[config.mk]
export PLATFORM = asap7
export DESIGN_NAME = tenary_conv_sequencer
export DESIGN_NICKNAME = d
export VERILOG_FILES = /design/src/rtl/tenary_ctrl_pkg.sv /design/src/rtl/tenary_pipe_delay.sv /design/src/rtl/tenary_conv_sequencer.sv
export SDC_FILE = /design/constraint.sdc
export NUM_CORES = 1
export LEC_CHECK = 0
export BUFFER_PORTS_ARGS = -buffer_cell BUFx2_ASAP7_75t_R
export CORE_UTILIZATION = 55
export CORNER = TC
export DETAILED_ROUTE_END_ITERATION = 8
export PLACE_DENSITY = 0.85
export REMOVE_ABC_BUFFERS = 1
export SYNTH_ARGS = -nofsm -noshare
export SYNTH_HDL_FRONTEND = slang
export SYNTH_SLANG_ARGS = --single-unit
[constraint.sdc]
# times in ps, capacitances in fF
create_clock -name clk -period 330 [get_ports clk]
set_input_delay 66 -clock clk [delete_from_list [all_inputs] [get_ports clk]]
set_output_delay 66 -clock clk [all_outputs]
set_load 0.5 [all_outputs]
[src/rtl/tenary_ctrl_pkg.sv]
// Shared types, defaults and elaboration helpers for the ternary conv sequencer.
// Parameter legality is checked at elaboration by the top through params_ok().
package tenary_ctrl_pkg;

    typedef enum logic [2:0] {
        ST_IDLE  = 3'd0,
        ST_ACCUM = 3'd1,
        ST_FLUSH = 3'd2,
        ST_DRAIN = 3'd3,
        ST_DONE  = 3'd4
    } state_t;

    localparam int DEF_TI = 3;
    localparam int ITER   = 1;

    function automatic int calc_iter(input int input_channel, input int ti);
        return input_channel / ti;
    endfunction

    // Bits needed to hold values 0..n; never less than one bit.
    function automatic int cnt_w(input int n);
        return (n < 2) ? 1 : $clog2(n + 1);
    endfunction

    function automatic bit params_ok(input int input_size, input int ti,
                                     input int input_channel, input int addr_bits,
                                     input int pipe_lat);
        bit ok;
        ok = (ti >= 1) && (input_channel >= ti) && (input_channel % ti == 0);
        ok = ok && (input_channel / ti <= 255);
        ok = ok && (input_size >= 2) && (addr_bits >= 1) && (addr_bits <= 16);
        ok = ok && (input_size <= (1 << addr_bits));
        ok = ok && (pipe_lat >= 1) && (pipe_lat <= 8);
        return ok;
    endfunction

endpackage

[src/rtl/tenary_pipe_delay.sv]
// Delay line that aligns accumulator strobes with the adder pipeline.
// Bubbles travel as valid=0; clr is masked by valid at the output.
module tenary_pipe_delay #(
    parameter int DEPTH = 2,
    parameter int AW    = 4
) (
    input  logic          clk,
    input  logic          rst,
    input  logic          in_valid,
    input  logic          in_clr,
    input  logic [AW-1:0] in_addr,
    output logic          out_valid,
    output logic          out_clr,
    output logic [AW-1:0] out_addr
);

    logic [DEPTH-1:0] valid_q;
    logic [DEPTH-1:0] clr_q;
    logic [AW-1:0]    addr_q [DEPTH];

    always_ff @(posedge clk or posedge rst) begin
        if (rst) begin
            valid_q <= '0;
            clr_q   <= '0;
            for (int i = 0; i < DEPTH; i++) begin
                addr_q[i] <= '0;
            end
        end else begin
            valid_q[0] <= in_valid;
            clr_q[0]   <= in_clr;
            addr_q[0]  <= in_addr;
            for (int i = 1; i < DEPTH; i++) begin
                valid_q[i] <= valid_q[i-1];
                clr_q[i]   <= clr_q[i-1];
                addr_q[i]  <= addr_q[i-1];
            end
        end
    end

    assign out_valid = valid_q[DEPTH-1];
    assign out_clr   = clr_q[DEPTH-1] & valid_q[DEPTH-1];
    assign out_addr  = addr_q[DEPTH-1];

endmodule

[src/rtl/tenary_conv_sequencer.sv]
// Line sequencer for the ternary 3x3 adder: accumulates ITER channel groups
// per pixel into the line buffer, lets the pipeline retire, then drains it.
//
// state    | meaning
// ---------+--------------------------------------------------------------
// ST_IDLE  | waiting for start; grp_idx reads 0
// ST_ACCUM | accepting window beats, pix/grp advance on each accept
// ST_FLUSH | no accepts; waits PIPE_LAT cycles for last strobe to retire
// ST_DRAIN | presenting drain_addr to the requantiser with out_valid
// ST_DONE  | single-cycle done pulse
module tenary_conv_sequencer
    import tenary_ctrl_pkg::*;
#(
    parameter int INPUT_SIZE    = 16,
    parameter int TI            = DEF_TI,
    parameter int INPUT_CHANNEL = DEF_TI * ITER,
    parameter int ADDR_BITS     = 4,
    parameter int PIPE_LAT      = 2
) (
    input  logic                 clk,
    input  logic                 rst,
    input  logic                 start,
    output logic                 busy,
    output logic                 done,
    input  logic                 in_valid,
    output logic                 in_ready,
    output logic                 acc_en,
    output logic                 acc_clr,
    output logic [ADDR_BITS-1:0] acc_addr,
    output logic [7:0]           grp_idx,
    output logic                 out_valid,
    input  logic                 out_ready,
    output logic [ADDR_BITS-1:0] drain_addr
);

    localparam int N_ITER = calc_iter(INPUT_CHANNEL, TI);
    localparam int FW     = cnt_w(PIPE_LAT);

    localparam logic [ADDR_BITS-1:0] PIX_LAST   = ADDR_BITS'(INPUT_SIZE - 1);
    localparam logic [7:0]           GRP_LAST   = 8'(N_ITER - 1);
    localparam logic [FW-1:0]        FLUSH_LOAD = FW'(PIPE_LAT - 1);

    if (!params_ok(INPUT_SIZE, TI, INPUT_CHANNEL, ADDR_BITS, PIPE_LAT)) begin : g_bad_params
        $error("tenary_conv_sequencer: illegal parameter combination");
    end

    state_t               state;
    logic [ADDR_BITS-1:0] pix;
    logic [7:0]           grp;
    logic [FW-1:0]        flush_cnt;

    logic                 accept;
    logic                 push_clr;
    logic [ADDR_BITS-1:0] push_addr;

    assign in_ready  = (state == ST_ACCUM);
    assign out_valid = (state == ST_DRAIN);
    assign busy      = (state != ST_IDLE);
    assign done      = (state == ST_DONE);
    assign grp_idx   = grp;

    assign accept    = in_valid & in_ready;
    assign push_clr  = accept & (grp == 8'd0);
    assign push_addr = accept ? pix : '0;

    always_ff @(posedge clk or posedge rst) begin
        if (rst) begin
            state      <= ST_IDLE;
            pix        <= '0;
            grp        <= '0;
            flush_cnt  <= '0;
            drain_addr <= '0;
        end else begin
            case (state)
                ST_IDLE: begin
                    if (start) begin
                        state <= ST_ACCUM;
                        pix   <= '0;
                        grp   <= '0;
                    end
                end
                ST_ACCUM: begin
                    if (accept) begin
                        if (pix == PIX_LAST) begin
                            pix <= '0;
                            // grp holds its last value through FLUSH/DRAIN for bank select
                            if (grp == GRP_LAST) begin
                                state     <= ST_FLUSH;
                                flush_cnt <= FLUSH_LOAD;
                            end else begin
                                grp <= grp + 8'd1;
                            end
                        end else begin
                            pix <= pix + 1'b1;
                        end
                    end
                end
                ST_FLUSH: begin
                    if (flush_cnt == '0) begin
                        state      <= ST_DRAIN;
                        drain_addr <= '0;
                    end else begin
                        flush_cnt <= flush_cnt - 1'b1;
                    end
                end
                ST_DRAIN: begin
                    if (out_ready) begin
                        if (drain_addr == PIX_LAST) begin
                            state <= ST_DONE;
                        end else begin
                            drain_addr <= drain_addr + 1'b1;
                        end
                    end
                end
                ST_DONE: begin
                    state      <= ST_IDLE;
                    grp        <= '0;
                    drain_addr <= '0;
                end
                default: state <= ST_IDLE;
            endcase
        end
    end

    tenary_pipe_delay #(
        .DEPTH (PIPE_LAT),
        .AW    (ADDR_BITS)
    ) u_pipe_delay (
        .clk       (clk),
        .rst       (rst),
        .in_valid  (accept),
        .in_clr    (push_clr),
        .in_addr   (push_addr),
        .out_valid (acc_en),
        .out_clr   (acc_clr),
        .out_addr  (acc_addr)
    );

endmodule

# After elaboration in Yosys (flattened, before gate mapping)
# Index checks and enable logic that the tools add are counted.
# totals
register_bits,33
elab_cells,72
# classes
addsub,4
eq_ne,16
mux,27
bitwise_logic,3
reduce_logical,13
# ops
operator,n
2-to-1 mux 8 bit,4
2-to-1 mux 4 bit,7
case mux 8 bit (3 select lines),1
2-to-1 mux 3 bit,7
case mux 3 bit (4 select lines),1
case mux 4 bit (3 select lines),1
inequality test 2 x 1 -> 1 bit (second input constant),5
inequality test 2 bit (second input constant),5
AND reduction 5 bit,2
nonzero test 3 bit,3
adder 4 x 1 -> 4 bit (second input constant),2
adder 8 x 1 -> 8 bit (second input constant),1
== test 4 bit (second input constant),2
zero test 8 bit,1
2-to-1 mux 2 bit,4
case mux 4 bit (2 select lines),1
AND reduction 7 bit,1
== test 3 x 2 -> 1 bit (second input constant),2
case mux 2 bit (2 select lines),1
AND reduction 4 bit,1
nonzero test 2 bit,2
AND 1 bit,3
== test 3 x 1 -> 1 bit (second input constant),1
== test 3 bit (second input constant),1
other kinds (4),4

# Logic depth before layout (Yosys ltp)
# Gate-level depths: netlist (run 1).
# logic_depth
word_depth,5
depth_mapped,8

# Modules after synthesis
# From an unflattened synthesis (run 1), not the netlist that was laid out.
# unflattened
cells_unflattened,188
hier_area_um2,26.681
# modules_own_cells
module,instances,cells_per_inst,area_per_inst_um2
tenary_conv_sequencer,1,158,20.951
tenary_pipe_delay,1,30,5.730

# Worst setup path after synthesis (run 1)
# No wires, ideal clock.
# synth_timing
path_kind,register to register
from,reg state[1]
to,reg grp[2] (netlist: grp_idx[2])
setup_time_ps,27.5
arrival_time_ps,250.1
setup_slack_ps,52.4
path_stages_with_launch,8
path_buffers,1
period_less_slack_ps,277.6
cell_sequence,DFFASRHQNx1 > AND2x4 > NAND2x2 > INVx6 > AO22x2 > BUFx6f > OA211x2 > OAI22x1
# synth_via
elab_chain_len,4
elab_cells_between_ends,11
classes_between,eq/ne (6); mux (1); bitwise (1); reduce/logical (3)
# synth_rtl
element,line,text
from (decl),tenary_conv_sequencer.sv:47,state_t state;
from (signal assigned),tenary_conv_sequencer.sv:68,state <= ST_IDLE;
from (signal assigned),tenary_conv_sequencer.sv:77,state <= ST_ACCUM;
from (signal assigned),tenary_conv_sequencer.sv:88,state <= ST_FLUSH;
== test 3 x 1 -> 1 bit (*),tenary_conv_sequencer.sv:56,assign in_ready = (state == ST_ACCUM);
net in_ready,tenary_conv_sequencer.sv:26,"output logic in_ready,"
AND 1 bit,tenary_conv_sequencer.sv:62,assign accept = in_valid & in_ready;
inequality test 2 x 1 -> 1 bit (no line),n/a,
AND reduction 5 bit (no line),n/a,
to (signal assigned),tenary_conv_sequencer.sv:91,grp <= grp + 8'd1;
to (decl),tenary_conv_sequencer.sv:49,logic [7:0] grp;
# The timed path passes the listed nets; every way through them passes the cells marked *.
# A chain may end at the register's enable or synchronous reset.

# Worst setup path in the final report (run 1)
# layout_timing
from,reg state[0]
to,out out_valid
# layout_via
elab_chain_len,1
# layout_rtl
element,line,text
== test 3 x 2 -> 1 bit,tenary_conv_sequencer.sv:57,assign out_valid = (state == ST_DRAIN);
to (decl),tenary_conv_sequencer.sv:31,"output logic out_valid,"
# Every way passes these cells.

==> key figures, run 1 <==
Pwr
  – Combinational Power Share: 0.568
  – Leakage: 0.02159 uW
  – Worst vdd ir: 0.004175 V
  – Internal Power: 301.0 uW
  – Clock Power Share: 0.155
  – Flop pwr share: 0.277
  – PD cells: 16880 mW/mm^2
  – Sw Pwr: 235.7 uW
  – Switching part of the total power: 0.4391

Floorplan
  – Die width: 8.978 um
  – I/O Pins: 27
  – Die area: 80.60 sq um
  – Row count: 25
  – Starting Density: 0.5741
  – Core ar.: 46.66 sq um
  – Die Y: 8.978 um

Layout
  – Nets@finish: 258
  – Register area: 12.51 sq um
  – Share of layout cells above drive strength 1: 0.2717
  – # diodes: 0
  – Area Overhead vs Synth: 18.73%
  – Area of the multi-input gates: 11.40 sq um
  – Final non-filler cell total: 304
  – Final std cell area, no fill: 31.80 sq um
  – Layout fillers: 241

Global routing
  – First-pass GRT wire length: 706 um
  – Vias in the first global route: 1630
  – Overflow after GRT: 0
  – Pin count of the biggest net entering global routing: 34
  – All-Layer GR Usage: 0.06907

Placement
  – GPL Wtd Cong: 0.5110
  – Port Buffers: 26
  – Cell Area, Placed: 30.84 sq um
  – Dpl cells: 295
  – Hpwl dp: 319.5 um

Clock tree
  – Clock Latency Late Sink: 51 ps
  – Num CTS Buffers: 5
  – Clock-pin slew on the worst setup and hold paths: 32 ps
  – CTS HTree Levels: 2
  – Root buffer cell: BUFx2
  – Maximum buffer depth of the clock tree: 2
  – Clock sinks: 33
  – CTS tree: built

Setup path
  – Setup crit end kind: primary output
  – Worst R2R Start: state[1]
  – Critical path arrival: 249 ps
  – Crit start category: flip-flop
  – Slowest library cell on the worst path: DFFASRHQNx1
  – WP data required: 264 ps
  – Crit-path max FO: 10
  – Worst Setup SP: state[0]
  – Worst path max stage delay: 70 ps
  – Crit path cell chain: INVx1 > BUFx3 > AND3x2 > BUFx2
  – Critical path class: reg -> out
  – R2r endpoint: grp_idx[4]
  – Reg2Reg Depth: 6
  – Reg2Reg Setup Slack: 38 ps

Detailed routing
  – Detail Route Antenna Nets: 0
  – First-pass DRT Iterations: 3
  – Via count: 1840
  – Post-route DRC: 0
  – M2 WL: 150 um
  – Routed wl M3: 219 um
  – M4 wire length: 40 um
  – Initial DRC count: 69
  – Vias per inst: 6.053
  – Total wire length: 425 um
  – WL per Instance: 1.398 um

Synth
  – Adder-cell area share of the yosys netlist: 0
  – Combinational family with the most area after synthesis: simple AND/OR/NAND/NOR gates
  – Compound-gate portion of the synthesized area: 0.1862
  – Main area contributors after synthesis: DFFASRHQNx1, INVx1, AO21x1, OAI22x1, AND3x1
  – Yosys warnings: 1
  – Area leader, netlist: DFFASRHQNx1
  – Predominant post-synthesis flop cell: DFFASRHQNx1
  – Area share of the largest cell type after synthesis: 0.4671
  – Register area share after synthesis: 0.4671
  – Simple-gate share of the synthesized area: 0.2330
  – Avg Inst Size Synth: 0.1373 sq um
  – Synth cell count leaders: INVx1, DFFASRHQNx1, AO21x1
  – Flops & latches, synth: 33
  – Post-synthesis async set-or-reset flop share: 1.000
  – Area of the mapped netlist: 26.78 sq um
  – Distinct cells, synth: 32
  – Mapped Cells: 195
  – Count leader, synth: INVx1
  – Post-synthesis xor/xnor area fraction: 0.005988

Status
  – Status: finished clean

Timing
  – Clock skew: 4.557 ps
  – Fin crit period: 314.8 ps
  – Final TNS setup: 0 ps
  – F_max: 3177 MHz
  – RSZ-0062 raised after global routing: false
  – Slew at the pin with the worst max-slew slack: 99.86 ps
  – Setup-failing EPs final: 0
  – Final Hold Viols: 0
  – Hold slack: 43.39 ps
  – Relative slew slack: 0.6880
  – Tcrit/Tclk final: 0.9540
  – Slew Viols, Final: 0

Worst hold path
  – Min-delay worst type: in -> async

Flow run
  – Max Cap Viol: 0
## power by group through the flow
stage          sequential, uW  combinational [uW]  clock [uW]
2_1_floorplan             155                 246           0
3_3_place_gp              151                 297           0
3_5_place_dp              152                 300           0
4_1_cts                   149                 301        84.4
5_1_grt                   151                 320        87.5
6_report                  149                 305        83.3
## worst max path at each step
stage	end	slack, ps	cells after the start
global route	out_valid	4	4
finish	out_valid	15	4
CTS	out_valid	3	4
detailed placement	grp_idx[4]	42	6
floorplan	grp_idx[2]	2	6
global placement	grp_idx[2]	45	6
## sequential cells by signal, summed over array words and instances, names as in the netlist
name                   cells
drain_addr                 4
flush_cnt                  2
grp_idx                    8
pix                        4
state                      3
u_pipe_delay.addr_q        4
u_pipe_delay.clr_q         2
u_pipe_delay.out_addr      4
u_pipe_delay.valid_q       2
## placed cells by master (no fill, tap or decap), types with 6 or more instances in the layout
master / instances
AND2x2: 6
AND3x1: 11
AO21x1: 15
BUFx2: 31
DFFASRHQNx1: 33
INVx1: 37
NAND2x1: 9
NOR2x1: 10
OAI22x1: 8
OR2x2: 6
OR3x1: 8
TIEHIx1: 33
## what timing repair did
| action | in CTS | in global routing |
|---|---|---|
| endpoints found under the hold margin | 0 | 0 |
| hold buffers | 0 | 0 |
| gates cloned | 0 | 0 |
| setup endpoints to repair | 1 | 1 |
| gates resized for setup | 1 | 0 |
| setup buffers | 0 | 1 |
## worst max-delay path, delay by kind of cell, from the launching register on
family | cells | cell delay (ps)
buf+inv | 3 | 82
flops | 1 | 70
simple gates | 1 | 45
## per-stage QoR
step / worst slack [ps] / power (uW) / utilization
floorplan: 2.230 / 400.2 / -
global placement: 44.80 / 448.6 / 0.6609
detailed placement: 42.15 / 452.0 / 0.6609
CTS: 3.115 / 534.9 / 0.6797
global route: 4.067 / 558.3 / 0.6816
finish: 15.19 / 536.7 / 0.6816
## final cells by class
| type | instances | area share |
|---|---|---|
| flip-flops and latches | 33 | 0.3934 |
| multi-input cells | 110 | 0.3586 |
| repair buffers | 31 | 0.07336 |
| inverters | 39 | 0.05640 |
| well taps | 50 | 0.04585 |
| tie cells | 33 | 0.04539 |
| clock buffers | 7 | 0.02430 |
| clock inverters | 1 | 0.002751 |
## kinds of logic (layout without fill, tap and decap cells)
logic type,count (synthesis),in the layout
other cells,1,33
flops,33,33
simple gates,65,65
xor+xnor,1,1
buf+inv,51,78
compound gates,44,44
## metal layers
layer	track usage	vias up	part of all wire
M4	0.02518	20	0.094
M6	0	0	0
M7	0	-	0
M1	-	721	-
M5	0.02363	0	0.035
M2	0.1495	998	0.35
M3	0.1388	101	0.52
(Power assumes the default switching activity.)
==> inputs of run 2 (changes only) <==
--- a/config.mk
+++ b/config.mk
@@ -10,7 +10,6 @@
 export CORNER = TC
 export DETAILED_ROUTE_END_ITERATION = 8
 export PLACE_DENSITY = 0.85
-export REMOVE_ABC_BUFFERS = 1
 export SYNTH_ARGS = -nofsm -noshare
 export SYNTH_HDL_FRONTEND = slang
 export SYNTH_SLANG_ARGS = --single-unit
==> key figures, run 2 (synthesis results as in run 1) <==
Clock tree
  – Num CTS Buffers: 5 (unchanged)
  – Root buffer cell: BUFx2
  – Maximum buffer depth of the clock tree: 2 (unchanged)
  – CTS HTree Levels: 2 (unchanged)
  – Post-cts hold buffer count: 0 (unchanged)
  – Clock Latency Late Sink: 53 ps (about the same)
  – CTS tree: built
  – Clock-pin slew on the worst setup and hold paths: 32 ps (about the same)
  – Clock sinks: 33 (unchanged)
  – PostCTS Resize Cnt: 0 (-1)
  – Postcts setup bufs: 0 (unchanged)

Timing
  – Clock skew: 4.869 ps (+0.3125 ps)
  – Slew Viols, Final: 0 (unchanged)
  – Final TNS setup: 0 ps (unchanged)
  – Slew at the pin with the worst max-slew slack: 104.7 ps (+4.810 ps)
  – Hold slack: 41.33 ps (-2.059 ps)
  – Tcrit/Tclk final: 0.9425 (-0.01145)
  – F_max: 3215 MHz (+1.2%)
  – Final Hold Viols: 0 (unchanged)
  – Setup-failing EPs final: 0 (unchanged)
  – Relative slew slack: 0.6729 (-0.01503)
  – RSZ-0062 raised after global routing: false
  – Fin crit period: 311.0 ps (-3.778 ps)

Placement
  – Cell Area, Placed: 30.84 sq um (unchanged)
  – GPL Wtd Cong: 0.4958 (-3.0%)
  – Port Buffers: 26 (unchanged)
  – Hpwl dp: 318.5 um (-0.31%)

Pwr
  – Worst vdd ir: 0.003390 V (-19%)
  – PD cells: 16860 mW/mm^2 (about the same)
  – Leakage: 0.02149 uW (-0.48%)

Global routing
  – First-pass GRT wire length: 737 um (+4.4%)
  – All-Layer GR Usage: 0.07271 (+0.003631)
  – Vias in the first global route: 1690 (+3.7%)
  – Overflow after GRT: 0 (unchanged)
  – Pin count of the biggest net entering global routing: 34 (unchanged)

Detailed routing
  – Vias per inst: 6.092 (+0.66%)
  – M4 wire length: 45 um (+13%)
  – First-pass DRT Iterations: 4 (+1)
  – Total wire length: 434 um (+2.1%)
  – Detail Route Antenna Nets: 0 (unchanged)
  – Post-route DRC: 0 (unchanged)
  – Via count: 1846 (+0.33%)
  – M2 WL: 153 um (+2.0%)
  – Initial DRC count: 70 (+1.4%)
  – WL per Instance: 1.432 um (+2.5%)
  – Routed wl M3: 223 um (+1.8%)

Worst hold path
  – Min-delay worst type: in -> async

Layout
  – Layout fillers: 247 (+2.5%)
  – Most common cell after layout, fill and taps aside: INVx1
  – Final std cell area, no fill: 31.71 sq um (-0.28%)
  – Share of layout cells above drive strength 1: 0.2688 (-0.002879)
  – # diodes: 0 (unchanged)
  – Nets@finish: 257 (-0.39%)
  – Commonest cells after routing, fill and taps aside: INVx1, DFFASRHQNx1, TIEHIx1
  – Fin util: 0.6797 (-0.001875)
  – Number of flip-flops in the largest register: 8 (unchanged)
  – Area Overhead vs Synth: 18.40%

Setup path
  – Worst Setup SP: state[1]
  – Worst R2R Start: state[1]
  – Critical path arrival: 245 ps (-4 ps)
  – Critical path class: reg -> out
  – Setup crit end kind: primary output
  – Crit start category: flip-flop
  – Bufs and invs on worst path: 2 (-1)
  – Crit-path max FO: 10 (unchanged)
  – WP data required: 264 ps (about the same)
  – Crit path cell chain: AND2x4 > NAND2x2 > INVx6 > BUFx2
  – Crit-path leading delay family: flip-flops
  – Slowest library cell on the worst path: DFFASRHQNx1
  – Worst path max stage delay: 85 ps (+14 ps)

Floorplan
  – Starting Density: 0.5741 (unchanged)
  – Core ar.: 46.66 sq um (unchanged)
  – Row count: 25 (unchanged)
  – Die Y: 8.978 um (unchanged)
  – Die area: 80.60 sq um (unchanged)
  – Die width: 8.978 um (unchanged)
  – I/O Pins: 27 (unchanged)

Flow run
  – Max Cap Viol: 0 (unchanged)

Status
  – Status: finished clean
==> run 2: path summary, 6_finish.rpt <==
path | end | slack, ps | depth (start not counted)
max | in_ready | 19 | 4
min | u_pipe_delay.clr_q[1] | 41 | 3
max reg2reg | grp_idx[2] | 36 | 6
min reg2reg | u_pipe_delay.out_addr[2] | 41 | 1
max in group asynchronous | grp_idx[6] | 254 | 3
min in group clk | u_pipe_delay.out_addr[2] | 41 | 1
==> run 2: tightest hold or removal path: stages <==
cell,delay [ps]
BUFx2,15
INVx1,7
BUFx3,44
==> run 2: per-layer routing <==
metal / GRT usage / share of wire / vias to the layer above
M5: 0.02692 / 0.028 / 0
M1: - / - / 719
M4: 0.03043 / 0.10 / 18
M2: 0.1526 / 0.35 / 1000
M6: 0 / 0 / 0
M3: 0.1457 / 0.51 / 109
M7: 0 / 0 / -
==> run 2: stage by stage <==
step           total power (uW)  worst slack (ps)  cells
2_1_floorplan             424.6             52.37    227
3_3_place_gp              449.4             45.20    295
3_5_place_dp              451.3             40.18    295
4_1_cts                   534.2             8.018    303
5_1_grt                   556.7             8.363    303
6_report                  534.8             18.97    303
==> run 2: final cells by class <==
| class | instances | area, sq um | area share |
|---|---|---|---|
| Tie cell | 33 | 1.443 | 0.04552 |
| Inverter | 39 | 1.793 | 0.05655 |
| Timing Repair Buffer | 30 | 2.245 | 0.07080 |
| Tap cell | 50 | 1.458 | 0.04598 |
| Multi-Input combinational cell | 110 | 11.40 | 0.3595 |
| Clock inverter | 1 | 0.08748 | 0.002759 |
| Clock buffer | 7 | 0.7727 | 0.02437 |
| Sequential cell | 33 | 12.51 | 0.3945 |
==> run 2: where the power goes <==
| part | total (uW) | internal [uW] | switching, uW | leakage (uW) |
|---|---|---|---|---|
| clock network | 84.2 | 42.1 | 42.1 | 0.00106 |
| logic | 303 | 139 | 164 | 0.0155 |
| registers | 148 | 118 | 29.7 | 0.00489 |
| total | 535 | 299 | 236 | 0.0215 |
==> inputs of run 3 (changes only) <==
--- a/config.mk
+++ b/config.mk
@@ -5,11 +5,15 @@
 export SDC_FILE = /design/constraint.sdc
 export NUM_CORES = 1
 export LEC_CHECK = 0
-export BUFFER_PORTS_ARGS = -buffer_cell BUFx2_ASAP7_75t_R
-export CORE_UTILIZATION = 55
+export CELL_PAD_IN_SITES_DETAIL_PLACEMENT = 0
+export CELL_PAD_IN_SITES_GLOBAL_PLACEMENT = 1
+export CORE_UTILIZATION = 50
 export CORNER = TC
 export DETAILED_ROUTE_END_ITERATION = 8
-export PLACE_DENSITY = 0.85
+export DONT_BUFFER_PORTS = 1
+export PLACE_DENSITY = 0.87
 export SYNTH_ARGS = -nofsm -noshare
 export SYNTH_HDL_FRONTEND = slang
+export SYNTH_HIERARCHICAL = 1
+export SYNTH_MINIMUM_KEEP_SIZE = 0
 export SYNTH_SLANG_ARGS = --single-unit
==> key figures, run 3 <==
Timing
  – RSZ-0062 raised after global routing: false
  – Final WS setup: 39.41 ps (+20.44 ps)
  – Tcrit/Tclk final: 0.8806 (-0.06195)
  – Slew Viols, Final: 0 (unchanged)
  – F_max: 3441 MHz (+7.0%)
  – Clock skew: 4.946 ps (+0.07642 ps)
  – Final Hold Viols: 0 (unchanged)
  – Fin crit period: 290.6 ps (-20.44 ps)
  – Slew at the pin with the worst max-slew slack: 186.8 ps (+82.12 ps)
  – Final TNS setup: 0 ps (unchanged)
  – Setup-failing EPs final: 0 (unchanged)
  – Relative slew slack: 0.4163 (-0.2566)

Layout
  – Nets@finish: 229 (-11%)
  – Commonest cells after routing, fill and taps aside: DFFASRHQNx1, TIEHIx1, INVx1
  – Area Overhead vs Synth: 12.41%
  – Number of flip-flops in the largest register: 8 (unchanged)
  – Final non-filler cell total: 277 (-8.6%)
  – Final std cell area, no fill: 29.99 sq um (-5.4%)
  – Layout fillers: 306 (+24%)
  – # diodes: 0 (unchanged)
  – Share of layout cells above drive strength 1: 0.2711 (+0.002336)

Placement
  – Port Buffers: 0 (-100%)
  – Pre-CTS WS: 53.24 ps (+13.06 ps)
  – Hpwl dp: 309.7 um (-2.8%)
  – Dpl cells: 268 (-9.2%)
  – Cell Area, Placed: 29.06 sq um (-5.8%)
  – GPL Wtd Cong: 0.5007 (+0.99%)

Setup path
  – R2r endpoint: grp_idx[2]
  – Reg2Reg Setup Slack: 53 ps (+17 ps)
  – Reg2Reg Depth: 5 (-1)
  – Worst Setup SP: state[1]
  – Slowest library cell on the worst path: DFFASRHQNx1
  – Worst path max stage delay: 81 ps (-3 ps)
  – Critical path class: reg -> out
  – Worst R2R Start: grp_idx[2]
  – Critical path arrival: 225 ps (-20 ps)
  – Crit path capture: out_valid
  – Setup crit end kind: primary output
  – Crit start category: flip-flop
  – Crit path cell chain: BUFx3 > OR3x1 > INVx2
  – WP data required: 264 ps (about the same)
  – Crit-path max FO: 5 (-5)

Global routing
  – GR Util M3: 0.1147 (-0.03095)
  – Busiest grt layer: M2
  – All-Layer GR Usage: 0.06175 (-0.01096)
  – Global-route track usage on M2: 0.1390 (-0.01366)
  – Overflow after GRT: 0 (unchanged)
  – Vias in the first global route: 1551 (-8.2%)
  – Pin count of the biggest net entering global routing: 22 (-35%)
  – M4 Use GR: 0.02766 (-0.002770)
  – First-pass GRT wire length: 687 um (-6.8%)

Detailed routing
  – Detail Route Antenna Nets: 0 (unchanged)
  – WL per Instance: 1.484 um (+3.6%)
  – Via count: 1615 (-13%)
  – Vias per inst: 5.830 (-4.3%)
  – Post-route DRC: 0 (unchanged)
  – First-pass DRT Iterations: 3 (-1)
  – Initial DRC count: 34 (-51%)
  – Total wire length: 411 um (-5.3%)

Synth
  – Yosys warnings: 33 (+32)
  – Area of the mapped netlist: 26.68 sq um (-0.38%)
  – Count leader, synth: DFFASRHQNx1
  – Distinct cells, synth: 32 (unchanged)
  – Flops & latches, synth: 33 (unchanged)
  – Main area contributors after synthesis: DFFASRHQNx1, NOR2x1, OAI22x1, NAND2x1, INVx1
  – Area share of the largest cell type after synthesis: 0.4689 (+0.001787)
  – Avg Inst Size Synth: 0.1419 sq um (+3.3%)
  – Mapped Cells: 188 (-3.6%)
  – Register area share after synthesis: 0.4689 (+0.001787)
  – Area leader, netlist: DFFASRHQNx1
  – Predominant post-synthesis flop cell: DFFASRHQNx1
  – Post-synthesis async set-or-reset flop share: 1.000 (unchanged)
  – Synth cell count leaders: DFFASRHQNx1, INVx1, INVx2

Floorplan
  – Die area: 86.56 sq um (+7.4%)
  – Starting Density: 0.5252 (-0.04881)
  – Core ar.: 50.80 sq um (+8.9%)
  – Die width: 9.304 um (+3.6%)
  – Die Y: 9.304 um (+3.6%)
  – I/O Pins: 27 (unchanged)
  – Row count: 26 (+4.0%)

Clock tree
  – Root buffer cell: BUFx2
  – PostCTS Resize Cnt: 0 (unchanged)
  – CTS tree: built
  – Clock-pin slew on the worst setup and hold paths: 33 ps (about the same)
  – Postcts setup bufs: 0 (unchanged)
  – Post-cts hold buffer count: 1 (+1)
  – CTS HTree Levels: 2 (unchanged)
  – Clock sinks: 33 (unchanged)
  – Maximum buffer depth of the clock tree: 2 (unchanged)
  – Clock Latency Late Sink: 52 ps (about the same)
  – Num CTS Buffers: 5 (unchanged)

Pwr
  – Worst vdd ir: 0.003581 V (+5.6%)
  – Leakage: 0.01899 uW (-12%)
  – PD cells: 15860 mW/mm^2 (-5.9%)

Status
  – Status: finished clean

Flow run
  – Max Cap Viol: 0 (unchanged)

Worst hold path
  – Min-delay worst type: in -> async
## run 3: area by class of cell
| class | instances | area [sq um] | area share |
|---|---|---|---|
| tap | 52 | 1.516 | 0.05056 |
| clock inverter | 1 | 0.08748 | 0.002917 |
| sequential | 33 | 12.51 | 0.4171 |
| multi-input combinational | 106 | 11.10 | 0.3700 |
| tie | 33 | 1.443 | 0.04813 |
| clock buffer | 7 | 0.7727 | 0.02577 |
| inverter | 36 | 1.793 | 0.05980 |
| timing repair buffer | 9 | 0.7727 | 0.02577 |
## run 3: report_power, final
part	internal, uW	total (uW)	switching, uW
logic	109	247	139
registers	115	144	29.6
clock network	42.2	84.2	42.0
total	265	476	210
## run 3: stage by stage
step | utilization | power (uW) | hold slack (ps)
global route | 0.5904 | 495.9 | 13.90
detailed placement | 0.5720 | 394.9 | 49.06
finish | 0.5904 | 475.7 | 16.32
global placement | 0.5720 | 393.7 | 48.85
floorplan | - | 378.8 | 48.67
CTS | 0.5904 | 478.8 | 15.24
## run 3: how the worst min path moves through the flow
stage	start	to	slack [ps]	depth (start not counted)
after floorplan	u_pipe_delay/clr_q[0]	u_pipe_delay/clr_q[1]	49	1
after global placement	u_pipe_delay/valid_q[0]	u_pipe_delay/valid_q[1]	49	1
after detailed placement	u_pipe_delay/addr_q[7]	u_pipe_delay/out_addr[3]	49	1
after CTS	rst	u_pipe_delay/valid_q[0]	15	2
after global routing	rst	u_pipe_delay/valid_q[1]	14	2
final	rst	u_pipe_delay/out_addr[3]	16	2
## run 3: kinds of logic after synthesis
kind of cell | Yosys count | share of synthesized area
buffers and inverters | 47 | 0.1120
xor gates and xnor gates | 1 | 0.006011
and+or+nand+nor | 66 | 0.2410
DFF | 33 | 0.4689
AOI/OAI and AO/OA | 39 | 0.1689
other | 2 | 0.003279
## run 3: routing by layer
layer,wire length (um),part of all wire
M4,28,0.068
M6,0,0
M2,164,0.40
M3,200,0.49
M7,0,0
M5,18,0.044
## run 3: worst max-delay path: cells and delay by family, from the launching register on
family	cells	cell delay, ps
simple gates	1	40
flops	1	81
buf+inv	2	51
